File: config.mk
export PLATFORM = ihp-sg13g2
export DESIGN_NAME = bcd_counter_seg7_mux
export DESIGN_NICKNAME = d
export VERILOG_FILES = /design/src/rtl/bcd_counter_seg7_mux.sv
export SDC_FILE = /design/constraint.sdc
export NUM_CORES = 1
export LEC_CHECK = 0
export BUFFER_PORTS_ARGS = -buffer_cell sg13g2_buf_2
export CORE_MARGIN = 17
export CORE_UTILIZATION = 32
export CTS_CLUSTER_SIZE = 5
export DETAILED_ROUTE_END_ITERATION = 8
export PLACE_DENSITY = 0.56
export SLEW_MARGIN = 40
export SYNTH_ARGS = -nofsm -noshare
export SYNTH_HDL_FRONTEND = slang
export SYNTH_SLANG_ARGS = --single-unit
File: constraint.sdc
create_clock -name clk -period 1 [get_ports clk]
set_input_delay 0.2 -clock clk [delete_from_list [all_inputs] [get_ports clk]]
set_output_delay 0.2 -clock clk [all_outputs]
set_load 0.01 [all_outputs]
File: src/rtl/bcd_counter_seg7_mux.sv
// Multi-digit BCD up/down counter with ripple carry/borrow, driving a scanned
// 7-segment display with optional leading-zero blanking and segment polarity.
`timescale 1ns/1ps
module bcd_counter_seg7_mux #(
    parameter int NUM_DIGITS     = 4,
    parameter int SCAN_DIV       = 16,
    parameter int LZ_BLANK       = 1,
    parameter int SEG_ACTIVE_LOW = 0
) (
    input  logic                    clk,
    input  logic                    rst_n,
    input  logic                    inc,
    input  logic                    dec,
    input  logic                    clr,
    output logic [4*NUM_DIGITS-1:0] count_bcd,
    output logic                    ovf,
    output logic                    unf,
    output logic [NUM_DIGITS-1:0]   an,
    output logic [6:0]              seg
);

    localparam int IDX_W = (NUM_DIGITS > 1) ? $clog2(NUM_DIGITS) : 1;
    localparam int DIV_W = (SCAN_DIV > 1) ? $clog2(SCAN_DIV) : 1;
    localparam logic [6:0] SEG_OFF = (SEG_ACTIVE_LOW != 0) ? 7'h7F : 7'h00;

    logic [4*NUM_DIGITS-1:0] count_reg, count_next;
    logic                    ovf_reg, ovf_next;
    logic                    unf_reg, unf_next;
    logic [DIV_W-1:0]        presc_reg, presc_next;
    logic [IDX_W-1:0]        scan_idx_reg, scan_idx_next;
    logic [NUM_DIGITS-1:0]   an_reg, an_next;
    logic [6:0]              seg_reg, seg_next;

    logic [3:0]              digit [NUM_DIGITS];
    logic [4*NUM_DIGITS-1:0] count_inc, count_dec;
    logic                    all_nine, all_zero;
    logic [NUM_DIGITS-1:0]   blank;
    logic [6:0]              seg_raw;

    function automatic logic [6:0] seg_encode(input logic [3:0] d);
        logic [6:0] s;
        case (d)
            4'd0:    s = 7'b1111110;
            4'd1:    s = 7'b0110000;
            4'd2:    s = 7'b1101101;
            4'd3:    s = 7'b1111001;
            4'd4:    s = 7'b0110011;
            4'd5:    s = 7'b1011011;
            4'd6:    s = 7'b1011111;
            4'd7:    s = 7'b1110000;
            4'd8:    s = 7'b1111111;
            4'd9:    s = 7'b1111011;
            default: s = 7'b0000000;
        endcase
        return s;
    endfunction

    generate
        for (genvar gi = 0; gi < NUM_DIGITS; gi++) begin : g_digit
            assign digit[gi] = count_reg[4*gi +: 4];
        end
    endgenerate

    // Ripple chains: a digit steps only when every lower digit wrapped.
    always_comb begin
        logic c;
        logic b;
        logic z;
        count_inc = count_reg;
        count_dec = count_reg;
        blank     = '0;
        c = 1'b1;
        b = 1'b1;
        for (int k = 0; k < NUM_DIGITS; k++) begin
            if (c) count_inc[4*k +: 4] = (digit[k] == 4'd9) ? 4'd0 : digit[k] + 4'd1;
            if (b) count_dec[4*k +: 4] = (digit[k] == 4'd0) ? 4'd9 : digit[k] - 4'd1;
            c = c & (digit[k] == 4'd9);
            b = b & (digit[k] == 4'd0);
        end
        all_nine = c;
        all_zero = b;
        z = 1'b1;
        for (int k = NUM_DIGITS - 1; k >= 0; k--) begin
            z = z & (digit[k] == 4'd0);
            blank[k] = (LZ_BLANK != 0) && (k != 0) && z;
        end
    end

    always_comb begin
        count_next = count_reg;
        ovf_next   = 1'b0;
        unf_next   = 1'b0;
        if (clr) begin
            count_next = '0;
        end else if (inc && !dec) begin
            count_next = count_inc;
            ovf_next   = all_nine;
        end else if (dec && !inc) begin
            count_next = count_dec;
            unf_next   = all_zero;
        end
    end

    always_comb begin
        presc_next    = presc_reg + DIV_W'(1);
        scan_idx_next = scan_idx_reg;
        if (presc_reg == DIV_W'(SCAN_DIV - 1)) begin
            presc_next    = '0;
            scan_idx_next = (scan_idx_reg == IDX_W'(NUM_DIGITS - 1)) ? '0
                                                                     : scan_idx_reg + IDX_W'(1);
        end
        an_next  = NUM_DIGITS'(1) << scan_idx_reg;
        seg_raw  = blank[scan_idx_reg] ? 7'h00 : seg_encode(digit[scan_idx_reg]);
        seg_next = seg_raw ^ SEG_OFF;
    end

    always_ff @(posedge clk or negedge rst_n) begin
        if (!rst_n) begin
            count_reg    <= '0;
            ovf_reg      <= 1'b0;
            unf_reg      <= 1'b0;
            presc_reg    <= '0;
            scan_idx_reg <= '0;
            an_reg       <= '0;
            seg_reg      <= SEG_OFF;
        end else begin
            count_reg    <= count_next;
            ovf_reg      <= ovf_next;
            unf_reg      <= unf_next;
            presc_reg    <= presc_next;
            scan_idx_reg <= scan_idx_next;
            an_reg       <= an_next;
            seg_reg      <= seg_next;
        end
    end

    assign count_bcd = count_reg;
    assign ovf       = ovf_reg;
    assign unf       = unf_reg;
    assign an        = an_reg;
    assign seg       = seg_reg;

endmodule

==> out/qor.csv, run 1 <==
stage,metric,value,unit
critical_path,critPathSlowestCell,dfrbpq_2,
clock_tree,htree_levels,3,
detailed_routing,drc,0,
synthesis,syn_inst,259,
sta,drv_fanout,0,
clock_tree,cts_sinks,35,
synthesis,synth_area_per_cell,15.8,µm²
global_route,antenna_found_initial,0,
outcome,violations,negative setup slack,
critical_path,critical_path_required,1.11,ns
detailed_routing,drt_iter0_markers,136,
critical_path,arrival,1.17,ns
power,cellPowerDensity,683,nW/µm²
outcome,status,"complete, but fails checks",
finish,largest_reg_flops,16,
synthesis,yosysWarnings,1,
sta,finalHoldViolCount,0,
sta,finalHoldWorstSlack,0.180,ns
floorplanning,core,12300,µm²
floorplanning,pin_count,34,
finish,layout.nets,389,
clock_tree,cts_root_buffer,buf_4,
clock_tree,cts_buffer_depth,2,
global_route,grt_max_degree,9,
flow_run,maxCapViolations,0,
synthesis,syn_nets,264,
clock_tree,cts-hold-fix-buffers,0,
clock_tree,clock_latency,0.23,ns
synthesis,yosysMostFrequentCell,dfrbpq_1,
synthesis,ys_types,34,
detailed_routing,wire_per_inst,21.3,µm
sta,tightest_slew,0.208,ns
synthesis,seq_area_frac_synth,42.0,%
finish,final_layout_size_suffix_gt1_share,29.3,%
critical_path,r2r_setup_slack,-0.07,ns
global_route,track_usage,5.47,%
finish,diodes,0,
power,p_leak,0.460,µW
place,post-place-cells,364,
sta,skew,0.00798,ns
floorplanning,chipHeight,147,µm
min_path,hp-class,in -> reg,
critical_path,path_class,reg -> reg,
place,dpl.hpwl,6.43,mm
synthesis,netlist_top_cells_count,"dfrbpq_1, o21ai_1, nor2_1",
place,postPlaceCellArea,4910,µm²
synthesis,synthesis.area,4090,µm²
floorplanning,rows,29,
finish,area_growth,30.4,%
clock_tree,cts_inserted_buffers,9,
floorplanning,num_tap_cells,0,
synthesis,yosys_register_bits,35,
sta,min_period_over_period,107,%
critical_path,slowest_delay,0.20,ns
power,power,3640,µW
synthesis,ys.flop_type,dfrbpq_1,
sta,tns,-0.430,ns
critical_path,path_cells,or2_1 -> nor4_2 -> a22oi_1 -> buf_4 -> buf_1 -> xor2_1 -> nor2_1,
critical_path,endpoint_kind,register,
floorplanning,initial_core_util,33.2,%
critical_path,path_max_fanout,7,
synthesis,synth_top_area_cell,dfrbpq_1,
detailed_routing,postRouteAntennaNets,0,
detailed_routing,viasPerCell,5.70,
power,peakVddDrop,15000,µV
sta,rsz0062_at_grt,true,
sta,drv_slew,0,
finish,fill_cells,786,
sta,min_period,1.07,ns
detailed_routing,routed_wl,8.28,mm
sta,slew-limit-headroom,91.7,%
floorplanning,die_x,147,µm
sta,worst_slack,-0.0651,ns
place,port_buffers,33,
clock_tree,cts_tree,done,
sta,max_clock_freq,0.939,GHz
finish,stdcell_count,389,
place,place_congestion,0.491,
finish,final_area,5330,µm²
global_route,grt_pass1_vias,2233,
clock_tree,clkSlewWorstSetupHoldPaths,0.04,ns
sta,setup_viol,16,
global_route,grt_pass1_wl,13.6,mm
detailed_routing,vias,2219,
synthesis,netlist.area_leader.share,42.0,%
floorplanning,dieArea,21600,µm²
detailed_routing,drt_pass1_iterations,4,
global_route,grt_overflow,0,
critical_path,cp-start-kind,register,
synthesis,synthTopCellsByArea,"dfrbpq_1, o21ai_1, a21oi_1",
==> layer usage <==
metal / track usage (%) / wire length [µm] / up-vias
Metal4: 0 / 229 / 0
Metal3: 9.08 / 3860 / 38
Metal5: 0 / 0 / -
Metal1: - / - / 1201
Metal2: 13.2 / 4190 / 980
==> cells in the final DEF (no fill, tap or decap), types with 6 or more instances in the layout <==
| cell | n |
|---|---|
| buf_4 | 17 |
| nor2_1 | 20 |
| o21ai_1 | 26 |
| nor2b_1 | 6 |
| dfrbpq_1 | 25 |
| nand2_1 | 14 |
| inv_1 | 14 |
| dfrbpq_2 | 10 |
| nand3_1 | 8 |
| nor4_1 | 7 |
| nand2b_1 | 13 |
| buf_2 | 58 |
| and2_1 | 7 |
| a21oi_1 | 14 |
| a22oi_1 | 10 |
| buf_1 | 66 |
| xnor2_1 | 9 |
==> power breakdown <==
group / switching (µW) / internal, µW / total [µW]
combinational: 421 / 399 / 820
clock: 346 / 367 / 713
sequential: 49.2 / 2060 / 2100
total: 816 / 2820 / 3640
==> per-stage QoR <==
stage | util, % | worst slack, ns
after CTS | 42.0 | -0.0398
after floorplan | - | -0.0710
after global placement | 39.9 | -0.149
after global routing | 43.3 | -0.117
after detailed placement | 39.9 | -0.166
final | 43.3 | -0.0651
==> worst max-delay path, delay by kind of cell (launching register included) <==
| kind | cells | cell delay, ns |
|---|---|---|
| simple gates | 3 | 0.38 |
| flops | 1 | 0.20 |
| buf+inv | 2 | 0.18 |
| compound gates | 1 | 0.09 |
| xor+xnor | 1 | 0.09 |
==> area by class of cell <==
type	count	area [µm²]	area share (%)
Timing Repair Buffer	135	1220	23.0
Clock inverter	5	27.2	0.511
Sequential cell	35	1730	32.5
Clock buffer	11	145	2.72
Inverter	11	63.5	1.19
Multi-Input combinational cell	192	2140	40.1
==> logic make-up (layout without fill, tap and decap cells) <==
| group | count (synthesis) | after routing | synth area share (%) |
|---|---|---|---|
| buffers and inverters | 32 | 162 | 8.08 |
| XOR/XNOR | 14 | 14 | 4.97 |
| flip-flops | 35 | 35 | 42.0 |
| multiplexers | 7 | 7 | 5.11 |
| AO/OA/AOI/OAI | 61 | 61 | 14.7 |
| AND/OR/NAND/NOR | 110 | 110 | 25.1 |
==> timing repair <==
item	CTS	global route
setup buffers	4	5
setup endpoints to repair	22	31
gates resized for setup	18	29
pin swaps	8	17
==> path summary, 6_finish.rpt <==
path / cells past startpoint / startpoint / end
min reg2reg: 1 / presc_reg[3] / presc_reg[3]
max reg2reg: 7 / count_bcd[1] / count_bcd[12]
min in group asynchronous: 1 / rst_n / an[2]
max in group asynchronous: 2 / rst_n / an[3]
max: 7 / count_bcd[1] / count_bcd[12]
min: 2 / clr / ovf
(Power assumes the default switching activity.)
==> inputs of run 2 (changes only) <==
--- a/config.mk
+++ b/config.mk
@@ -6,11 +6,13 @@
 export NUM_CORES = 1
 export LEC_CHECK = 0
 export BUFFER_PORTS_ARGS = -buffer_cell sg13g2_buf_2
+export CELL_PAD_IN_SITES_DETAIL_PLACEMENT = 2
+export CELL_PAD_IN_SITES_GLOBAL_PLACEMENT = 2
 export CORE_MARGIN = 17
 export CORE_UTILIZATION = 32
 export CTS_CLUSTER_SIZE = 5
 export DETAILED_ROUTE_END_ITERATION = 8
-export PLACE_DENSITY = 0.56
+export PLACE_DENSITY = 0.78
 export SLEW_MARGIN = 40
 export SYNTH_ARGS = -nofsm -noshare
 export SYNTH_HDL_FRONTEND = slang
==> constraint.sdc (replaced) <==
create_clock -name clk -period 0.9 [get_ports clk]
set_input_delay 0.18 -clock clk [delete_from_list [all_inputs] [get_ports clk]]
set_output_delay 0.18 -clock clk [all_outputs]
set_load 0.01 [all_outputs]
==> out/qor.csv, run 2 (synthesis gave the netlist of run 1 again) <==
stage,metric,value,unit
detailed_routing,drt_pass1_iterations,4,
power,p_leak,0.426,µW
sta,min_period,1.21,ns
detailed_routing,metal3_length,5.31,mm
detailed_routing,vias,2742,
clock_tree,cts_tree,done,
detailed_routing,viasPerCell,6.45,
detailed_routing,top_layer,Metal4,
floorplanning,pin_count,34,
clock_tree,cts-hold-fix-buffers,0,
global_route,grt_max_degree,9,
power,peakVddDrop,13500,µV
floorplanning,dieArea,21600,µm²
floorplanning,rows,29,
sta,rsz0062_at_grt,true,
finish,mostFrequentLayoutCells,"buf_1, buf_2, o21ai_1",
sta,drv_slew,0,
floorplanning,die_x,147,µm
finish,final_layout_size_suffix_gt1_share,36.5,%
finish,largest_reg_flops,16,
critical_path,arrival,1.32,ns
detailed_routing,postRouteAntennaNets,0,
detailed_routing,dr_wl_metal4,1.08,mm
finish,layout.nets,425,
global_route,grt_pass1_vias,2680,
global_route,grt_overflow,0,
sta,slew-limit-headroom,88.0,%
flow_run,maxCapViolations,0,
critical_path,path_max_fanout,6,
sta,worst_slack,-0.309,ns
finish,stdcell_count,425,
sta,min_period_over_period,134,%
floorplanning,initial_core_util,33.2,%
clock_tree,cts_root_buffer,buf_4,
detailed_routing,drc,0,
detailed_routing,routed_wl,14.8,mm
clock_tree,htree_levels,3,
outcome,violations,negative setup slack,
sta,max_clock_freq,0.827,GHz
sta,skew,0.0178,ns
floorplanning,chipHeight,147,µm
clock_tree,clkSlewWorstSetupHoldPaths,0.05,ns
detailed_routing,wire_per_inst,34.9,µm
finish,layout_commonest_cell,buf_1,
place,post-place-cells,374,
clock_tree,cts_sinks,35,
sta,drv_fanout,0,
critical_path,path_class,reg -> reg,
detailed_routing,drt_iter0_markers,213,
finish,diodes,0,
sta,setup_viol,27,
sta,finalHoldViolCount,0,
detailed_routing,wl_metal2,8.44,mm
global_route,antenna_found_initial,0,
place,dpl.hpwl,8.30,mm
global_route,grt_pass1_wl,19.2,mm
global_route,track_usage,7.96,%
finish,final_util,49.6,%
clock_tree,cts_buffer_depth,2,
sta,tightest_slew,0.300,ns
floorplanning,core,12300,µm²
finish,area_growth,49.3,%
place,port_buffers,33,
place,place_congestion,0.469,
clock_tree,clock_latency,0.24,ns
power,cellPowerDensity,746,nW/µm²
critical_path,endpoint_kind,register,
outcome,status,"complete, but fails checks",
power,power,4550,µW
min_path,hp-class,in -> reg,
sta,finalHoldWorstSlack,0.134,ns
finish,final_area,6100,µm²
critical_path,cp-start-kind,register,
place,postPlaceCellArea,5020,µm²
clock_tree,cts_inserted_buffers,9,
critical_path,critical_path_required,1.01,ns
floorplanning,num_tap_cells,0,
run 2: changes by cell type in the layout (fill, tap and decap cells not counted), moves of 5 or more:
cell      delta
a21oi_1      -5
a21oi_2      +5
buf_1       +24
buf_16       +5
buf_8       +12
dfrbpq_1     -7
dfrbpq_2     +7
run 2: final timing paths:
kind	start	endpoint	slack, ns	cells past startpoint
max	count_bcd[5]	seg[2]	-0.31	8
min	clr	count_bcd[10]	0.13	2
max reg2reg	count_bcd[5]	seg[2]	-0.31	8
min reg2reg	presc_reg[3]	presc_reg[3]	0.30	1
max in group asynchronous	rst_n	count_bcd[7]	0.35	2
min in group asynchronous	rst_n	count_bcd[1]	0.18	1
run 2: metrics by stage:
| stage | setup WS [ns] | setup TNS (ns) |
|---|---|---|
| 6_report | -0.309 | -5.74 |
| 4_1_cts | -0.175 | -2.68 |
| 2_1_floorplan | -0.171 | -1.75 |
| 3_5_place_dp | -0.393 | -6.06 |
| 3_3_place_gp | -0.274 | -4.78 |
| 5_1_grt | -0.387 | -7.54 |
run 2: power breakdown:
group | internal (µW) | switching, µW
clock network | 409 | 468
registers | 2290 | 67.2
logic | 646 | 674
total | 3340 | 1210
run 2: layout make-up:
class,count,area [µm²]
Sequential cell,35,1750
Clock buffer,11,145
Clock inverter,5,27.2
Multi-Input combinational cell,192,2260
Inverter,11,63.5
Fill cell,799,6210
Timing Repair Buffer,171,1860
run 2: timing repair:
| item | CTS | global route |
|---|---|---|
| gates resized for setup | 50 | 56 |
| endpoints found under the setup margin | 35 | 39 |
| pin swaps | 28 | 28 |
| setup buffers | 19 | 23 |
run 2: metal layers:
layer | vias to the layer above | GRT usage (%)
Metal5 | - | 0
Metal4 | 0 | 0.980
Metal3 | 96 | 10.1
Metal2 | 1379 | 22.4
Metal1 | 1267 | -
run 2: worst max-delay path, cell delays in order (launching register included):
cell and delay (ns):
dfrbpq_2 0.24, nor4_2 0.22, and2_2 0.17, buf_1 0.07
buf_2 0.07, o21ai_1 0.07, a21oi_2 0.11, buf_8 0.11
nor3_2 0.03
==> inputs of run 3 (changes only) <==
--- a/config.mk
+++ b/config.mk
@@ -8,11 +8,10 @@
 export BUFFER_PORTS_ARGS = -buffer_cell sg13g2_buf_2
 export CELL_PAD_IN_SITES_DETAIL_PLACEMENT = 2
 export CELL_PAD_IN_SITES_GLOBAL_PLACEMENT = 2
-export CORE_MARGIN = 17
-export CORE_UTILIZATION = 32
+export CORE_UTILIZATION = 25
 export CTS_CLUSTER_SIZE = 5
 export DETAILED_ROUTE_END_ITERATION = 8
-export PLACE_DENSITY = 0.78
+export PLACE_DENSITY = 0.64
 export SLEW_MARGIN = 40
 export SYNTH_ARGS = -nofsm -noshare
 export SYNTH_HDL_FRONTEND = slang
==> out/qor.csv, run 3 (synthesis gave the netlist of run 1 again) <==
stage,metric,value,unit
critical_path,arrival,1.26,ns
global_route,track_usage,5.83,%
sta,drv_fanout,0,
place,dpl.hpwl,8.17,mm
critical_path,cp-start-kind,register,
sta,max_clock_freq,0.865,GHz
power,p_sw_share,23.9,%
outcome,status,"complete, but fails checks",
global_route,grt_pass1_vias,2607,
clock_tree,cts_inserted_buffers,9,
sta,slew-limit-headroom,90.4,%
detailed_routing,viasPerCell,5.76,
place,post-place-cells,369,
finish,largest_reg_flops,16,
finish,diodes,0,
critical_path,path_max_fanout,5,
critical_path,endpoint_kind,register,
detailed_routing,routed_wl,11.7,mm
detailed_routing,drt_pass1_iterations,4,
critical_path,critical_path_required,1.01,ns
finish,layout.nets,419,
outcome,violations,negative setup slack,
sta,tns,-3.42,ns
clock_tree,cts_buffer_depth,2,
sta,min_period_over_period,129,%
global_route,grt_pass1_wl,17.4,mm
detailed_routing,wire_per_inst,27.9,µm
power,peakVddDrop,11000,µV
detailed_routing,drt_iter0_markers,102,
detailed_routing,drc,0,
place,dp_slack,-0.276,ns
floorplanning,dieArea,26500,µm²
detailed_routing,postRouteAntennaNets,0,
place,place_congestion,0.491,
power,p_int,3470,µW
clock_tree,cts_tree,done,
floorplanning,rows,33,
sta,skew,0.0132,ns
clock_tree,htree_levels,3,
critical_path,path_class,reg -> reg,
finish,mostFrequentLayoutCells,"buf_1, buf_2, buf_8",
global_route,grt_max_degree,9,
clock_tree,cts_sinks,35,
critical_path,crit_start,scan_idx_reg[1],
floorplanning,initial_core_util,25.8,%
place,postPlaceCellArea,5100,µm²
place,port_buffers,33,
finish,layout_commonest_cell,buf_1,
power,p_leak,0.640,µW
flow_run,maxCapViolations,0,
finish,stdcell_count,419,
sta,rsz0062_at_grt,true,
global_route,antenna_found_initial,0,
floorplanning,chipHeight,163,µm
finish,final_area,6400,µm²
clock_tree,cts-hold-fix-buffers,0,
clock_tree,clock_latency,0.24,ns
sta,finalHoldViolCount,0,
power,p_comb_share,30.3,%
power,power.switching,1090,µW
finish,final_layout_size_suffix_gt1_share,38.9,%
global_route,grt_overflow,0,
sta,drv_slew,0,
floorplanning,num_tap_cells,0,
power,power,4560,µW
sta,tightest_slew,0.240,ns
finish,fill_cells,1067,
power,power.share.clock,18.0,%
detailed_routing,vias,2413,
critical_path,r2r-start,scan_idx_reg[1],
finish,area_growth,56.5,%
min_path,hp-class,in -> async,
floorplanning,pin_count,34,
floorplanning,core,15900,µm²
power,seqPwrFrac,51.6,%
sta,min_period,1.16,ns
power,cellPowerDensity,713,nW/µm²
clock_tree,clkSlewWorstSetupHoldPaths,0.05,ns
floorplanning,die_x,163,µm
sta,worst_slack,-0.257,ns
sta,setup_viol,25,
clock_tree,cts_root_buffer,buf_4,
==> run 3: cell count changes in the layout (fill, tap and decap cells not counted), moves of 3 or more <==
cell | before | now
buf_8 | 17 | 32
a21oi_2 | 10 | 7
buf_1 | 90 | 70
buf_16 | 5 | 8
buf_2 | 54 | 48
a21oi_1 | 9 | 12
==> run 3: stage by stage <==
stage	hold slack, ns	util, %
finish	0.176	40.3
global route	0.155	40.3
CTS	0.176	37.2
detailed placement	0.277	32.2
global placement	0.272	32.2
floorplan	0.261	-
==> run 3: layout make-up <==
type                       count  area [µm²]  area share [%]
inverter                      11        61.7           0.965
sequential                    35        1740            27.2
multi-input combinational    192        2240            35.1
timing repair buffer         165        2180            34.0
clock inverter                 5        27.2           0.426
clock buffer                  11         145            2.27
==> run 3: final timing paths <==
check | to | slack (ns) | cells past startpoint
worst min register to register | presc_reg[3] | 0.29 | 1
worst min-delay path | count_bcd[6] | 0.18 | 1
worst max register to register | seg[6] | -0.26 | 6
worst max-delay path | seg[6] | -0.26 | 6
max in group asynchronous | count_bcd[14] | 0.40 | 2
min in group clk | presc_reg[3] | 0.29 | 1
==> run 3: repair_timing <==
action / 4_1_cts / 5_1_grt
pin swaps: 24 / 21
setup buffers: 24 / 21
gates cloned: 0 / 0
setup endpoints to repair: 36 / 41
gates resized for setup: 73 / 62
==> run 3: per-layer routing <==
metal	vias to the layer above	track usage [%]	routed length [µm]
Metal4	0	0	141
Metal3	19	8.50	4820
Metal5	-	0	0
Metal2	1135	15.6	6710
Metal1	1259	-	-
==> run 3: power groups by stage <==
| stage | logic [µW] | clock network [µW] | registers (µW) |
|---|---|---|---|
| after floorplan | 484 | 0 | 2400 |
| after global placement | 897 | 0 | 2370 |
| after detailed placement | 922 | 0 | 2370 |
| after CTS | 1170 | 847 | 2350 |
| after global routing | 1500 | 930 | 2360 |
| final | 1380 | 822 | 2350 |
==> run 3: worst max-delay path, stage by stage, from the launching register on <==
cell,delay [ns]
dfrbpq_2,0.26
mux4_1,0.30
buf_2,0.11
nand2_2,0.04
nand3_1,0.13
o21ai_1,0.08
nor2b_1,0.11
